**config.mk**
```make
export PLATFORM = asap7
export DESIGN_NAME = divisor_frequencia_param
export DESIGN_NICKNAME = d
export VERILOG_FILES = /design/src/rtl/divisor_frequencia_param.sv
export SDC_FILE = /design/constraint.sdc
export NUM_CORES = 1
export LEC_CHECK = 0
export BUFFER_PORTS_ARGS = -buffer_cell BUFx2_ASAP7_75t_R
export CAP_MARGIN = 10
export CORE_MARGIN = 1.2
export CORE_UTILIZATION = 45
export CORNER = BC
export CTS_BUF_LIST = BUFx16f_ASAP7_75t_R
export CTS_CLUSTER_SIZE = 40
export DETAILED_ROUTE_END_ITERATION = 16
export MAX_ROUTING_LAYER = M5
export PLACE_DENSITY = 0.65
export SYNTH_ARGS = -nofsm -noshare
export SYNTH_HDL_FRONTEND = slang
export SYNTH_SLANG_ARGS = --single-unit
```
**constraint.sdc**
```tcl
# times in ps, capacitances in fF
create_clock -name clk -period 890 [get_ports clk]
set_clock_uncertainty 20 [all_clocks]
set_input_delay 133.5 -clock clk [delete_from_list [all_inputs] [get_ports clk]]
set_output_delay 133.5 -clock clk [all_outputs]
set_load 3 [all_outputs]
```
**src/rtl/divisor_frequencia_param.sv**
```systemverilog
// Runtime-programmable clock divider: square clk_out and one-cycle tick at clk/N, glitch-free divisor reload.
// Build with DIVISOR_SYNC_CLR_EN defined to add the sync_clr phase-alignment input.
module divisor_frequencia_param #(
  parameter int WIDTH       = 26,
  parameter int DIV_DEFAULT = 50000000
) (
  input  logic             clk,
  input  logic             rst,
  input  logic             en,
`ifdef DIVISOR_SYNC_CLR_EN
  input  logic             sync_clr,
`endif
  input  logic             div_load,
  input  logic [WIDTH-1:0] div_val,
  output logic             clk_out,
  output logic             tick,
  output logic             div_pend,
  output logic             div_err
);

  localparam logic [WIDTH-1:0] DIV_RST = WIDTH'(DIV_DEFAULT);

  logic [WIDTH-1:0] cnt;
  logic [WIDTH-1:0] act;
  logic [WIDTH-1:0] pend_val;

  logic             clr;
  logic             load_ok;
  logic             load_bad;
  logic             wrap;
  logic [WIDTH-1:0] next_div;
  logic [WIDTH-1:0] cnt_nxt;
  logic [WIDTH-1:0] act_nxt;
  logic             clk_nxt;

`ifdef DIVISOR_SYNC_CLR_EN
  assign clr = sync_clr;
`else
  assign clr = 1'b0;
`endif

  always_comb begin
    load_ok  = div_load && (div_val >= WIDTH'(2));
    load_bad = div_load && (div_val <  WIDTH'(2));
    wrap     = (cnt == (act - WIDTH'(1)));

    // Divisor taken at a period boundary: a same-cycle valid load beats the stored one.
    if (load_ok) begin
      next_div = div_val;
    end else if (div_pend) begin
      next_div = pend_val;
    end else begin
      next_div = act;
    end

    cnt_nxt = wrap ? '0 : (cnt + WIDTH'(1));
    act_nxt = wrap ? next_div : act;
    clk_nxt = (cnt_nxt >= (act_nxt >> 1));
  end

  always_ff @(posedge clk) begin
    if (rst) begin
      cnt      <= '0;
      act      <= DIV_RST;
      pend_val <= '0;
      div_pend <= 1'b0;
      clk_out  <= 1'b0;
      tick     <= 1'b0;
      div_err  <= 1'b0;
    end else begin
      div_err <= load_bad;
      if (clr) begin
        cnt      <= '0;
        clk_out  <= 1'b0;
        tick     <= 1'b0;
        act      <= next_div;
        div_pend <= 1'b0;
      end else if (en) begin
        cnt     <= cnt_nxt;
        clk_out <= clk_nxt;
        tick    <= wrap;
        act     <= act_nxt;
        if (wrap) begin
          div_pend <= 1'b0;
        end else if (load_ok) begin
          pend_val <= div_val;
          div_pend <= 1'b1;
        end
      end else begin
        // Frozen: counter and output hold, loads still queue up.
        tick <= 1'b0;
        if (load_ok) begin
          pend_val <= div_val;
          div_pend <= 1'b1;
        end
      end
    end
  end

endmodule

```
## After elaboration in Yosys (flattened, before gate mapping)

Cells that the tools add are included.

| word-level totals | value |
|---|---|
| bits in registers | 82 |
| input port bits | 30 |
| output and inout bits | 4 |

| operators by class | value |
|---|---|
| add/subtract/negate cells | 2 |
| order comparisons | 3 |
| equal/unequal tests | 2 |
| muxes and demuxes | 10 |
| bitwise logic cells | 1 |
| reduce and logical (&&, ||, !) cells | 5 |

Operators with widths:

| cell | count |
|---|---|
| two-way mux 26 bit | 7 |
| adder 26 x 1 -> 26 bit, second input constant | 1 |
| == test 26 bit | 1 |
| >= comparator 26 x 2 -> 1 bit, second input constant | 1 |
| >= comparator 26 x 25 -> 1 bit | 1 |
| < comparator 26 x 2 -> 1 bit, second input constant | 1 |
| subtractor 26 x 1 -> 26 bit, second input constant | 1 |
| two-way mux 1 bit | 3 |
| AND reduction 3 bit | 1 |
| logical AND 1 bit | 2 |
| inequality test 2 bit, second input constant | 1 |
| nonzero test 2 bit | 1 |
| OR reduction 2 bit | 1 |
| inverter 1 bit | 1 |

## Logic depth before layout (Yosys ltp)

Gate-level depths: netlist of run 1.

| logic depth | value |
|---|---|
| word-level depth | 5 |
| gate-level depth with buffers | 15 |
| depth with buffers taken out | 12 |

## Worst setup path after synthesis of run 1

OpenSTA, ideal clock, no wires.

| path | value |
|---|---|
| kind | in2reg |
| start | in div_val[19] |
| end | reg clk_out |
| arrival time | 420.5 ps |
| required time | 854.9 ps |
| setup slack | 434.3 ps |
| stages on the path | 13 |
| cells stage by stage | OR4x1 -> OR5x1 -> OR5x1 -> AND2x2 -> BUFx2 -> BUFx2 -> NAND2x1 -> OA21x2 -> AND3x1 -> AO21x1 -> AND4x1 -> AO221x1 -> AO31x2 |

| between the ends | value |
|---|---|
| word-level cells in the longest chain between the ends | 5 |

Ends and longest elaborated chain:

| item | RTL line | RTL |
|---|---|---|
| start, declared | 14 | `input logic [WIDTH-1:0] div_val,` |
| >= comparator 26 x 2 -> 1 bit | 43 | `load_ok = div_load && (div_val >= WIDTH'(2));` |
| logical AND 1 bit | 43 |  |
| two-way mux 26 bit (*) | 48 | `if (load_ok) begin` |
| two-way mux 26 bit (*) | 57 | `act_nxt = wrap ? next_div : act;` |
| >= comparator 26 x 25 -> 1 bit (*) | 58 | `clk_nxt = (cnt_nxt >= (act_nxt >> 1));` |
| end signal, assigned | 80 | `clk_out <= clk_nxt;` |
| end, declared | 15 | `output logic clk_out,` |

Mark *: on every way between the ends. The rest lies on a longest branch, timed or not.
A chain may end at the register's enable or synchronous reset.

## Final worst setup path of run 1

| path | value |
|---|---|
| start | reg act[2] |
| end | reg pend_val[17] |

| between the ends | value |
|---|---|
| word-level cells in the longest chain between the ends | 3 |

Ends and longest elaborated chain:

| item | RTL line | RTL |
|---|---|---|
| start, declared | 24 | `logic [WIDTH-1:0] act;` |
| start signal, assigned | 76 | `act <= next_div;` |
| start signal, assigned | 82 | `act <= act_nxt;` |
| subtractor 26 x 1 -> 26 bit | 45 | `wrap = (cnt == (act - WIDTH'(1)));` |
| == test 26 bit | 45 |  |
| inequality test 2 bit (no source line) | -- |  |
| end signal, assigned | 86 | `pend_val <= div_val;` |
| end signal, assigned | 93 | `pend_val <= div_val;` |
| end, declared | 25 | `logic [WIDTH-1:0] pend_val;` |

No other way between the ends.

==> results_tabular.tex, run 1 <==
\begin{tabular}{lr}
\hline
Metric & Value \\
\hline
\multicolumn{2}{l}{\textbf{Finish}} \\
\quad Fillers & 1,058 \\
\quad Diodes inserted & 0 \\
\quad Layout Nets & 793 \\
\quad Synthesis-to-layout area growth & 3.824\% \\
\quad Ratio of cells with drive above 1 in the final layout & 38.93\% \\
\quad Footprint of the multi-input gates & 65.20 um2 \\
\quad Area taken by flip-flops and latches & 23.91 um2 \\
\multicolumn{2}{l}{\textbf{Yosys}} \\
\quad Number of synthesis warnings & 1 \\
\quad Asr flop ratio synth & 0\% \\
\quad Flop and latch count out of synthesis & 82 \\
\quad Cell area after synthesis & 96.48 um2 \\
\quad Portion of synthesized cell area occupied by the leading cell type & 24.78\% \\
\quad Cell type contributing the most total cell area after synthesis & DFFHQNx1\_ASAP7\_75t\_R \\
\quad Proportion of synthesized chip area in sequential cells & 24.78\% \\
\quad Number of different library cells in the post-synthesis netlist & 44 \\
\quad Top post-synthesis cells by area & DFFHQNx1\_ASAP7\_75t\_R 25\%, NAND2x1\_ASAP7\_75t\_R 8.3\%, XNOR2x2\_ASAP7\_75t\_R 7.5\% \\
\quad Syn\_nets & 821 \\
\quad Avg Synthesized Cell Area & 0.1220 um2 \\
\quad Syn Inst Count & 791 \\
\quad Most used flip-flop cell after synthesis & DFFHQNx1\_ASAP7\_75t\_R \\
\multicolumn{2}{l}{\textbf{Clock tree}} \\
\quad Number of H-tree levels & 3 \\
\quad Post-CTS Setup Inserts & 0 \\
\quad Later-pin clock latency in the skew report & 39 ps \\
\quad Number of sinks handled by clock tree synthesis & 82 \\
\quad Post-cts resize count & 0 \\
\quad TritonCTS clock tree & built \\
\quad Clock transition time at the flip-flop clock pins of the worst setup and hold paths & 10 ps \\
\quad Clock Path Buffers & 2 \\
\quad Cts hold-fix bufs & 0 \\
\quad Root Buffer Master & BUFx16f\_ASAP7\_75t\_R \\
\quad Num CTS Buffers & 9 \\
\multicolumn{2}{l}{\textbf{Setup path}} \\
\quad Worst endpoint required time & 898 ps \\
\quad WP data arrival & 581 ps \\
\quad Worst setup EP type & register \\
\quad Worst reg2reg setup slack & 316 ps \\
\quad Category of the critical setup timing path & reg -> reg \\
\quad CP Launch Type & register \\
\quad Highest net fanout along the worst path & 51 \\
\multicolumn{2}{l}{\textbf{Flow run}} \\
\quad Number of max-cap violations & 0 \\
\multicolumn{2}{l}{\textbf{Floorplan}} \\
\quad DIE AREA & 290.4 um2 \\
\quad Die height & 17.04 um \\
\quad Placement row count & 53 \\
\quad Number of placed I/O pins & 34 \\
\quad Core Box Area & 208.6 um2 \\
\quad Width of the die & 17.04 um \\
\quad Initial cell density of the core & 46.24\% \\
\multicolumn{2}{l}{\textbf{STA}} \\
\quad Worst slew margin & 41.43\% \\
\quad Slew @ Worst Pin & 187.4 ps \\
\quad F\_max & 1743 MHz \\
\quad Final sum of negative setup slack & 0 ps \\
\quad Setup slack after layout & 316.4 ps \\
\quad Post-layout min period & 573.6 ps \\
\quad Final number of hold-violating endpoints & 0 \\
\quad Final critical-path share of the clock period & 64.45\% \\
\quad \# setup viols final & 0 \\
\quad RSZ-0062 raised after global routing & no \\
\quad Final slew viol count & 0 \\
\multicolumn{2}{l}{\textbf{Detailed routing}} \\
\quad Number of antenna-violating nets in the routed design & 0 \\
\quad Violation count after the first detailed-routing iteration & 156 \\
\quad Total number of vias & 6,989 \\
\quad Detailed-route wire length per cell & 2.389 um \\
\quad Vias per Instance & 7.997 \\
\quad 1st-pass router iterations & 4 \\
\quad Post-detailed-routing wire length & 2088 um \\
\quad DRC & 0 \\
\multicolumn{2}{l}{\textbf{Placement}} \\
\quad Placement Setup Slack & 308.6 ps \\
\quad Total of buffers placed on input and output ports & 33 \\
\quad Last weighted congestion value of the routability-driven placer & 0.6033 \\
\quad Final HPWL DP & 1520 um \\
\multicolumn{2}{l}{\textbf{Global routing}} \\
\quad Maximum number of pins on one net before global-route repair & 53 \\
\quad GRT Total Usage & 11.43\% \\
\quad Overflow left after global routing & 0 \\
\quad Vias in the first global route & 6,268 \\
\quad Wire length of the first global-routing pass & 3242 um \\
\multicolumn{2}{l}{\textbf{Power and ir drop}} \\
\quad Power density cells & 3699 nW/um2 \\
\quad Leakage power & 69.30 nW \\
\quad Worst VDD drop & 1.640 mV \\
\multicolumn{2}{l}{\textbf{Status}} \\
\quad Run status & finished, final reports clean \\
\multicolumn{2}{l}{\textbf{Min path}} \\
\quad Path category of the worst min-delay check & reg -> reg \\
\hline
\end{tabular}
## worst paths after layout
kind / to / from / depth (start not counted)
setup / recovery: pend_val[17] / act[2] / 9
hold / removal: cnt[4] / cnt[4] / 2
setup reg to reg: pend_val[17] / act[2] / 9
hold reg to reg: cnt[4] / cnt[4] / 2
## worst max-delay path, stage by stage (launching register included)
cell and delay [ps]:
DFFHQNx1_ASAP7_75t_R 65, AND5x1_ASAP7_75t_R 43, AND4x2_ASAP7_75t_R 36, AND5x1_ASAP7_75t_R 32, XNOR2x2_ASAP7_75t_R 28, OR3x1_ASAP7_75t_R 23
OR4x1_ASAP7_75t_R 45, OR3x1_ASAP7_75t_R 90, NAND2x2_ASAP7_75t_R 116, OA211x2_ASAP7_75t_R 39
## synth_stat cells (2+ instances only)
| master | number |
|---|---|
| NAND2x1_ASAP7_75t_R | 92 |
| OR4x2_ASAP7_75t_R | 3 |
| OR3x2_ASAP7_75t_R | 2 |
| AND4x2_ASAP7_75t_R | 3 |
| XOR2x2_ASAP7_75t_R | 21 |
| AOI22x1_ASAP7_75t_R | 3 |
| NAND2x2_ASAP7_75t_R | 2 |
| INVx1_ASAP7_75t_R | 34 |
| AOI21x1_ASAP7_75t_R | 14 |
| NOR2x1_ASAP7_75t_R | 17 |
| OA22x2_ASAP7_75t_R | 4 |
| AO21x1_ASAP7_75t_R | 71 |
| OAI21x1_ASAP7_75t_R | 12 |
| AO22x1_ASAP7_75t_R | 5 |
| AND2x2_ASAP7_75t_R | 59 |
| AOI211x1_ASAP7_75t_R | 14 |
| AO32x1_ASAP7_75t_R | 5 |
| OA21x2_ASAP7_75t_R | 39 |
| BUFx4f_ASAP7_75t_R | 3 |
| NOR3x1_ASAP7_75t_R | 3 |
| OAI22x1_ASAP7_75t_R | 4 |
| BUFx2_ASAP7_75t_R | 53 |
| BUFx3_ASAP7_75t_R | 14 |
| OR4x1_ASAP7_75t_R | 10 |
| OR3x1_ASAP7_75t_R | 22 |
| AO31x2_ASAP7_75t_R | 2 |
| OR2x2_ASAP7_75t_R | 18 |
| AND3x1_ASAP7_75t_R | 33 |
| NAND3x1_ASAP7_75t_R | 3 |
| AND4x1_ASAP7_75t_R | 23 |
| DFFHQNx1_ASAP7_75t_R | 82 |
| XNOR2x2_ASAP7_75t_R | 45 |
| AND5x1_ASAP7_75t_R | 5 |
| AO221x1_ASAP7_75t_R | 7 |
| OR5x1_ASAP7_75t_R | 7 |
| BUFx6f_ASAP7_75t_R | 3 |
| OA211x2_ASAP7_75t_R | 46 |
| OR2x4_ASAP7_75t_R | 2 |
## metal layers
metal  GRT usage, %  vias to the layer above  wire length [um]  share of wire (%)
M1                -                     2723                 -                  -
M2            22.27                     3900               930                 45
M3            17.13                      347               994                 48
M4            1.965                       19               141                6.8
M5            1.204                        0                23                1.1
M6                -                        0                 0                  0
M7                -                        -                 0                  0
## flip-flops by register name, indices dropped and copies added (netlist names)
signal,count
clk_out,1
pend_val,26
tick,1
div_err,1
div_pend,1
cnt,26
act,26
## layout make-up
| type | instances | share of cell area, % |
|---|---|---|
| multi-input combinational | 602 | 65.09 |
| inverter | 34 | 1.485 |
| clock buffer | 10 | 3.202 |
| tap | 106 | 3.086 |
| sequential | 82 | 23.87 |
| timing repair buffer | 34 | 2.489 |
| clock inverter | 6 | 0.7715 |
## report_power, final
part	switching (W)	total, W	internal, W	leakage [nW]
registers	0.00000494	0.000149	0.000144	12.9
clock network	0.0000689	0.000175	0.000106	3.70
logic	0.0000223	0.0000462	0.0000238	52.7
## layout by cell type (no fill, tap or decap), types with 3 or more instances in the layout
cell,count
AOI22x1_ASAP7_75t_R,3
OR3x1_ASAP7_75t_R,22
AOI21x1_ASAP7_75t_R,14
AO21x1_ASAP7_75t_R,71
OR4x2_ASAP7_75t_R,3
AND4x2_ASAP7_75t_R,3
AND2x2_ASAP7_75t_R,59
OR5x1_ASAP7_75t_R,7
NOR3x1_ASAP7_75t_R,3
BUFx2_ASAP7_75t_R,33
XNOR2x2_ASAP7_75t_R,45
OA21x2_ASAP7_75t_R,39
DFFHQNx1_ASAP7_75t_R,82
OAI21x1_ASAP7_75t_R,12
AO22x1_ASAP7_75t_R,5
BUFx16f_ASAP7_75t_R,10
AO32x1_ASAP7_75t_R,5
NAND3x1_ASAP7_75t_R,3
AOI211x1_ASAP7_75t_R,14
AND3x1_ASAP7_75t_R,33
XOR2x2_ASAP7_75t_R,21
OR4x1_ASAP7_75t_R,10
OR2x2_ASAP7_75t_R,18
OA211x2_ASAP7_75t_R,46
AO221x1_ASAP7_75t_R,7
AND4x1_ASAP7_75t_R,23
NOR2x1_ASAP7_75t_R,17
NAND2x1_ASAP7_75t_R,92
INVx1_ASAP7_75t_R,34
OA22x2_ASAP7_75t_R,4
AND5x1_ASAP7_75t_R,5
OAI22x1_ASAP7_75t_R,4
## cells by family (layout without fill, tap and decap cells)
logic type	Yosys count	count (layout)	share of synthesized area [%]
flops	82	82	24.78
simple gates	305	305	29.42
xor+xnor	68	68	11.33
fa+ha+maj	1	1	0.1360
compound gates	228	228	26.69
buf+inv	107	84	7.632
## per-stage QoR
step                cell area (um2)  hold WS (ps)  total power [W]  utilization [%]  instances
detailed placement            96.18         34.29        0.0001987            46.10        858
global placement              96.18         34.18        0.0001983            46.10        858
CTS                           100.2         35.08        0.0003721            48.01        874
floorplan                     96.48         29.71        0.0001912                -        791
global route                  100.2         37.19        0.0003780            48.01        874
finish                        100.2         34.96        0.0003705            48.01        874
Power figures use the tool's default switching activity.
==> run 2: changes to the inputs <==
--- a/config.mk
+++ b/config.mk
@@ -14,7 +14,7 @@
 export CTS_CLUSTER_SIZE = 40
 export DETAILED_ROUTE_END_ITERATION = 16
 export MAX_ROUTING_LAYER = M5
-export PLACE_DENSITY = 0.65
+export PLACE_DENSITY = 0.67
 export SYNTH_ARGS = -nofsm -noshare
 export SYNTH_HDL_FRONTEND = slang
 export SYNTH_SLANG_ARGS = --single-unit
==> constraint.sdc (replaced) <==
# times in ps, capacitances in fF
create_clock -name clk -period 500 [get_ports clk]
set_clock_uncertainty 20 [all_clocks]
set_input_delay 75 -clock clk [delete_from_list [all_inputs] [get_ports clk]]
set_output_delay 75 -clock clk [all_outputs]
set_load 3 [all_outputs]
==> run 2 against run 1 <==
Against the previous run:
- flip-flop and latch count stayed put
- combinational power is 83% higher
- highest routed layer unchanged
- power is 79% higher
- via count is 3.8% higher
- wire length is 4.2% higher
- cell count is 1.1% higher
==> results_tabular.tex, run 2 (same netlist as run 1, synthesis figures left out) <==
\begin{tabular}{lr}
\hline
Metric & Value \\
\hline
\multicolumn{2}{l}{\textbf{Flow run}} \\
\quad Number of max-cap violations & 0 (unchanged) \\
\multicolumn{2}{l}{\textbf{STA}} \\
\quad RSZ-0062 raised after global routing & no (unchanged) \\
\quad \# setup viols final & 0 (unchanged) \\
\quad Slew @ Worst Pin & 132.0 ps (was 187.4 ps) \\
\quad Final sum of negative setup slack & 0 ps (unchanged) \\
\quad Worst slew margin & 58.76\% (was 41.43\%) \\
\quad Final critical-path share of the clock period & 94.04\% (was 64.45\%) \\
\quad Setup slack after layout & 29.82 ps (was 316.4 ps) \\
\quad F\_max & 2127 MHz (was 1743 MHz) \\
\quad Final slew viol count & 0 (unchanged) \\
\quad Post-layout min period & 470.2 ps (was 573.6 ps) \\
\quad Final-layout worst hold slack & 33.87 ps (was 34.96 ps) \\
\quad Final number of hold-violating endpoints & 0 (unchanged) \\
\multicolumn{2}{l}{\textbf{Clock tree}} \\
\quad Clock Path Buffers & 2 (unchanged) \\
\quad TritonCTS clock tree & built (unchanged) \\
\quad Later-pin clock latency in the skew report & 40 ps (was 39 ps) \\
\quad Num CTS Buffers & 9 (unchanged) \\
\quad Cts hold-fix bufs & 0 (unchanged) \\
\quad Clock transition time at the flip-flop clock pins of the worst setup and hold paths & 11 ps (was 10 ps) \\
\quad Number of H-tree levels & 3 (unchanged) \\
\quad Post-CTS Setup Inserts & 0 (unchanged) \\
\quad Post-cts resize count & 0 (unchanged) \\
\quad Root Buffer Master & BUFx16f\_ASAP7\_75t\_R (unchanged) \\
\quad Number of sinks handled by clock tree synthesis & 82 (unchanged) \\
\multicolumn{2}{l}{\textbf{Floorplan}} \\
\quad Placement row count & 53 (unchanged) \\
\quad Die height & 17.04 um (unchanged) \\
\quad Number of placed I/O pins & 34 (unchanged) \\
\quad Initial cell density of the core & 46.24\% (unchanged) \\
\quad Core Box Area & 208.6 um2 (unchanged) \\
\quad Width of the die & 17.04 um (unchanged) \\
\quad DIE AREA & 290.4 um2 (unchanged) \\
\multicolumn{2}{l}{\textbf{Detailed routing}} \\
\quad 1st-pass router iterations & 3 (was 4) \\
\quad DRC & 0 (unchanged) \\
\quad Vias per Instance & 8.204 (was 7.997) \\
\quad Total number of vias & 7,252 (was 6,989) \\
\quad Number of antenna-violating nets in the routed design & 0 (unchanged) \\
\quad Post-detailed-routing wire length & 2175 um (was 2088 um) \\
\quad Violation count after the first detailed-routing iteration & 140 (was 156) \\
\quad Detailed-route wire length per cell & 2.460 um (was 2.389 um) \\
\multicolumn{2}{l}{\textbf{Global routing}} \\
\quad Overflow left after global routing & 0 (unchanged) \\
\quad GRT Total Usage & 11.82\% (was 11.43\%) \\
\quad Wire length of the first global-routing pass & 3382 um (was 3242 um) \\
\quad Vias in the first global route & 6,592 (was 6,268) \\
\quad Maximum number of pins on one net before global-route repair & 52 (was 53) \\
\multicolumn{2}{l}{\textbf{Power and ir drop}} \\
\quad Leakage power & 70.31 nW (was 69.30 nW) \\
\quad Overall power consumption & 0.0006623 W (was 0.0003705 W) \\
\quad Power share of the combinational group & 12.8\% (was 12.5\%) \\
\quad Int Power & 0.0004881 W (was 0.0002743 W) \\
\quad Power density cells & 6564 nW/um2 (was 3699 nW/um2) \\
\quad Worst VDD drop & 2.673 mV (was 1.640 mV) \\
\quad Fraction of power consumed by the clock network & 47.4\% (was 47.3\%) \\
\quad Sequential share of power & 39.8\% (was 40.2\%) \\
\quad P\_sw & 0.0001741 W (was 0.00009613 W) \\
\quad Sw frac & 26.29\% (was 25.95\%) \\
\multicolumn{2}{l}{\textbf{Setup path}} \\
\quad Crit path cell chain & AND5x1, AND4x2, AND5x1, XNOR2x2, NOR3x1, AND4x2, NAND2x2, AO32x1, OA211x2, OA211x2, OA21x2, AO31x2 (was AND5x1, AND4x2, AND5x1, XNOR2x2, OR3x1, OR4x1, OR3x1, NAND2x2, OA211x2) \\
\quad Category of the critical setup timing path & reg -> reg (unchanged) \\
\quad Worst setup EP type & register (unchanged) \\
\quad Worst endpoint required time & 513 ps (was 898 ps) \\
\quad Maximum single-stage delay on the critical path & 65 ps (was 116 ps) \\
\quad Highest net fanout along the worst path & 32 (was 51) \\
\quad CP Launch Type & register (unchanged) \\
\quad WP data arrival & 483 ps (was 581 ps) \\
\quad Slowest cell on crit path & DFFHQNx1\_ASAP7\_75t\_R (was NAND2x2\_ASAP7\_75t\_R) \\
\multicolumn{2}{l}{\textbf{Finish}} \\
\quad Leading registers by flop count & act: 26 flops, cnt: 26 flops, pend\_val: 26 flops (unchanged) \\
\quad Layout Nets & 803 (was 793) \\
\quad Ratio of cells with drive above 1 in the final layout & 39.72\% (was 38.93\%) \\
\quad Diodes inserted & 0 (unchanged) \\
\quad Most frequent cells in the layout & 92 x NAND2x1\_ASAP7\_75t\_R, 82 x DFFHQNx1\_ASAP7\_75t\_R, 71 x AO21x1\_ASAP7\_75t\_R (unchanged) \\
\quad Commonest non-fill, non-tap cell in the layout & NAND2x1\_ASAP7\_75t\_R (unchanged) \\
\quad Count of placed standard cells in the final layout, fillers left out & 884 (was 874) \\
\quad Synthesis-to-layout area growth & 4.594\% (was 3.824\%) \\
\multicolumn{2}{l}{\textbf{Status}} \\
\quad Run status & finished, final reports clean (unchanged) \\
\multicolumn{2}{l}{\textbf{Placement}} \\
\quad Final HPWL DP & 1567 um (was 1520 um) \\
\quad Placement Setup Slack & 43.22 ps (was 308.6 ps) \\
\quad Last weighted congestion value of the routability-driven placer & 0.6355 (was 0.6033) \\
\quad Inst Count DP & 868 (was 858) \\
\quad Total of buffers placed on input and output ports & 33 (unchanged) \\
\multicolumn{2}{l}{\textbf{Min path}} \\
\quad Path category of the worst min-delay check & reg -> reg (unchanged) \\
\hline
\end{tabular}
-- run 2: cell types whose count changed in the layout (fill, tap and decap cells not counted) --
cell and change:
BUFx3_ASAP7_75t_R +9, INVx6_ASAP7_75t_R +2, BUFx6f_ASAP7_75t_R +1, CKINVDCx5p33_ASAP7_75t_R -1
INVx5_ASAP7_75t_R -1
-- run 2: cell type report --
type                    instances  area, um2
repair buffers                 44      3.426
inverters                      34      1.487
multi-input cells             602      65.20
flip-flops and latches         82      23.91
well taps                     106      3.091
clock inverters                 6     0.5832
fillers                      1063      107.7
clock buffers                  10      3.208
-- run 2: through the flow --
| stage | utilization, % | cell area [um2] |
|---|---|---|
| after detailed placement | 46.55 | 97.12 |
| after global routing | 48.36 | 100.9 |
| final | 48.36 | 100.9 |
| after floorplan | - | 96.48 |
| after CTS | 48.36 | 100.9 |
| after global placement | 46.55 | 97.12 |
-- run 2: final timing paths --
| check | end | start | slack (ps) | cells after the start |
|---|---|---|---|---|
| max | clk_out | act[2] | 30 | 12 |
| min | cnt[21] | cnt[21] | 34 | 2 |
| max reg2reg | clk_out | act[2] | 30 | 12 |
| min reg2reg | cnt[21] | cnt[21] | 34 | 2 |
-- run 2: worst max-delay path, delay by kind of cell (launching register included) --
| family | cells | cell delay, ps |
|---|---|---|
| xor+xnor | 1 | 28 |
| simple gates | 6 | 210 |
| flops | 1 | 65 |
| compound gates | 5 | 121 |
-- run 2: power by group through the flow --
| stage | Clock [W] | Sequential [W] | Combinational [W] |
|---|---|---|---|
| floorplan | 0 | 0.000269 | 0.0000717 |
| global route | 0.000322 | 0.000264 | 0.0000880 |
| global placement | 0 | 0.000270 | 0.0000834 |
| CTS | 0.000315 | 0.000264 | 0.0000841 |
| finish | 0.000314 | 0.000263 | 0.0000847 |
| detailed placement | 0 | 0.000270 | 0.0000838 |
-- run 2: per-layer routing --
metal	wire length [um]	share of wire, %	GRT usage [%]
M3	1059	49	18.13
M2	916	42	22.26
M6	0	0	-
M5	33	1.5	1.516
M4	166	7.6	2.075
M7	0	0	-
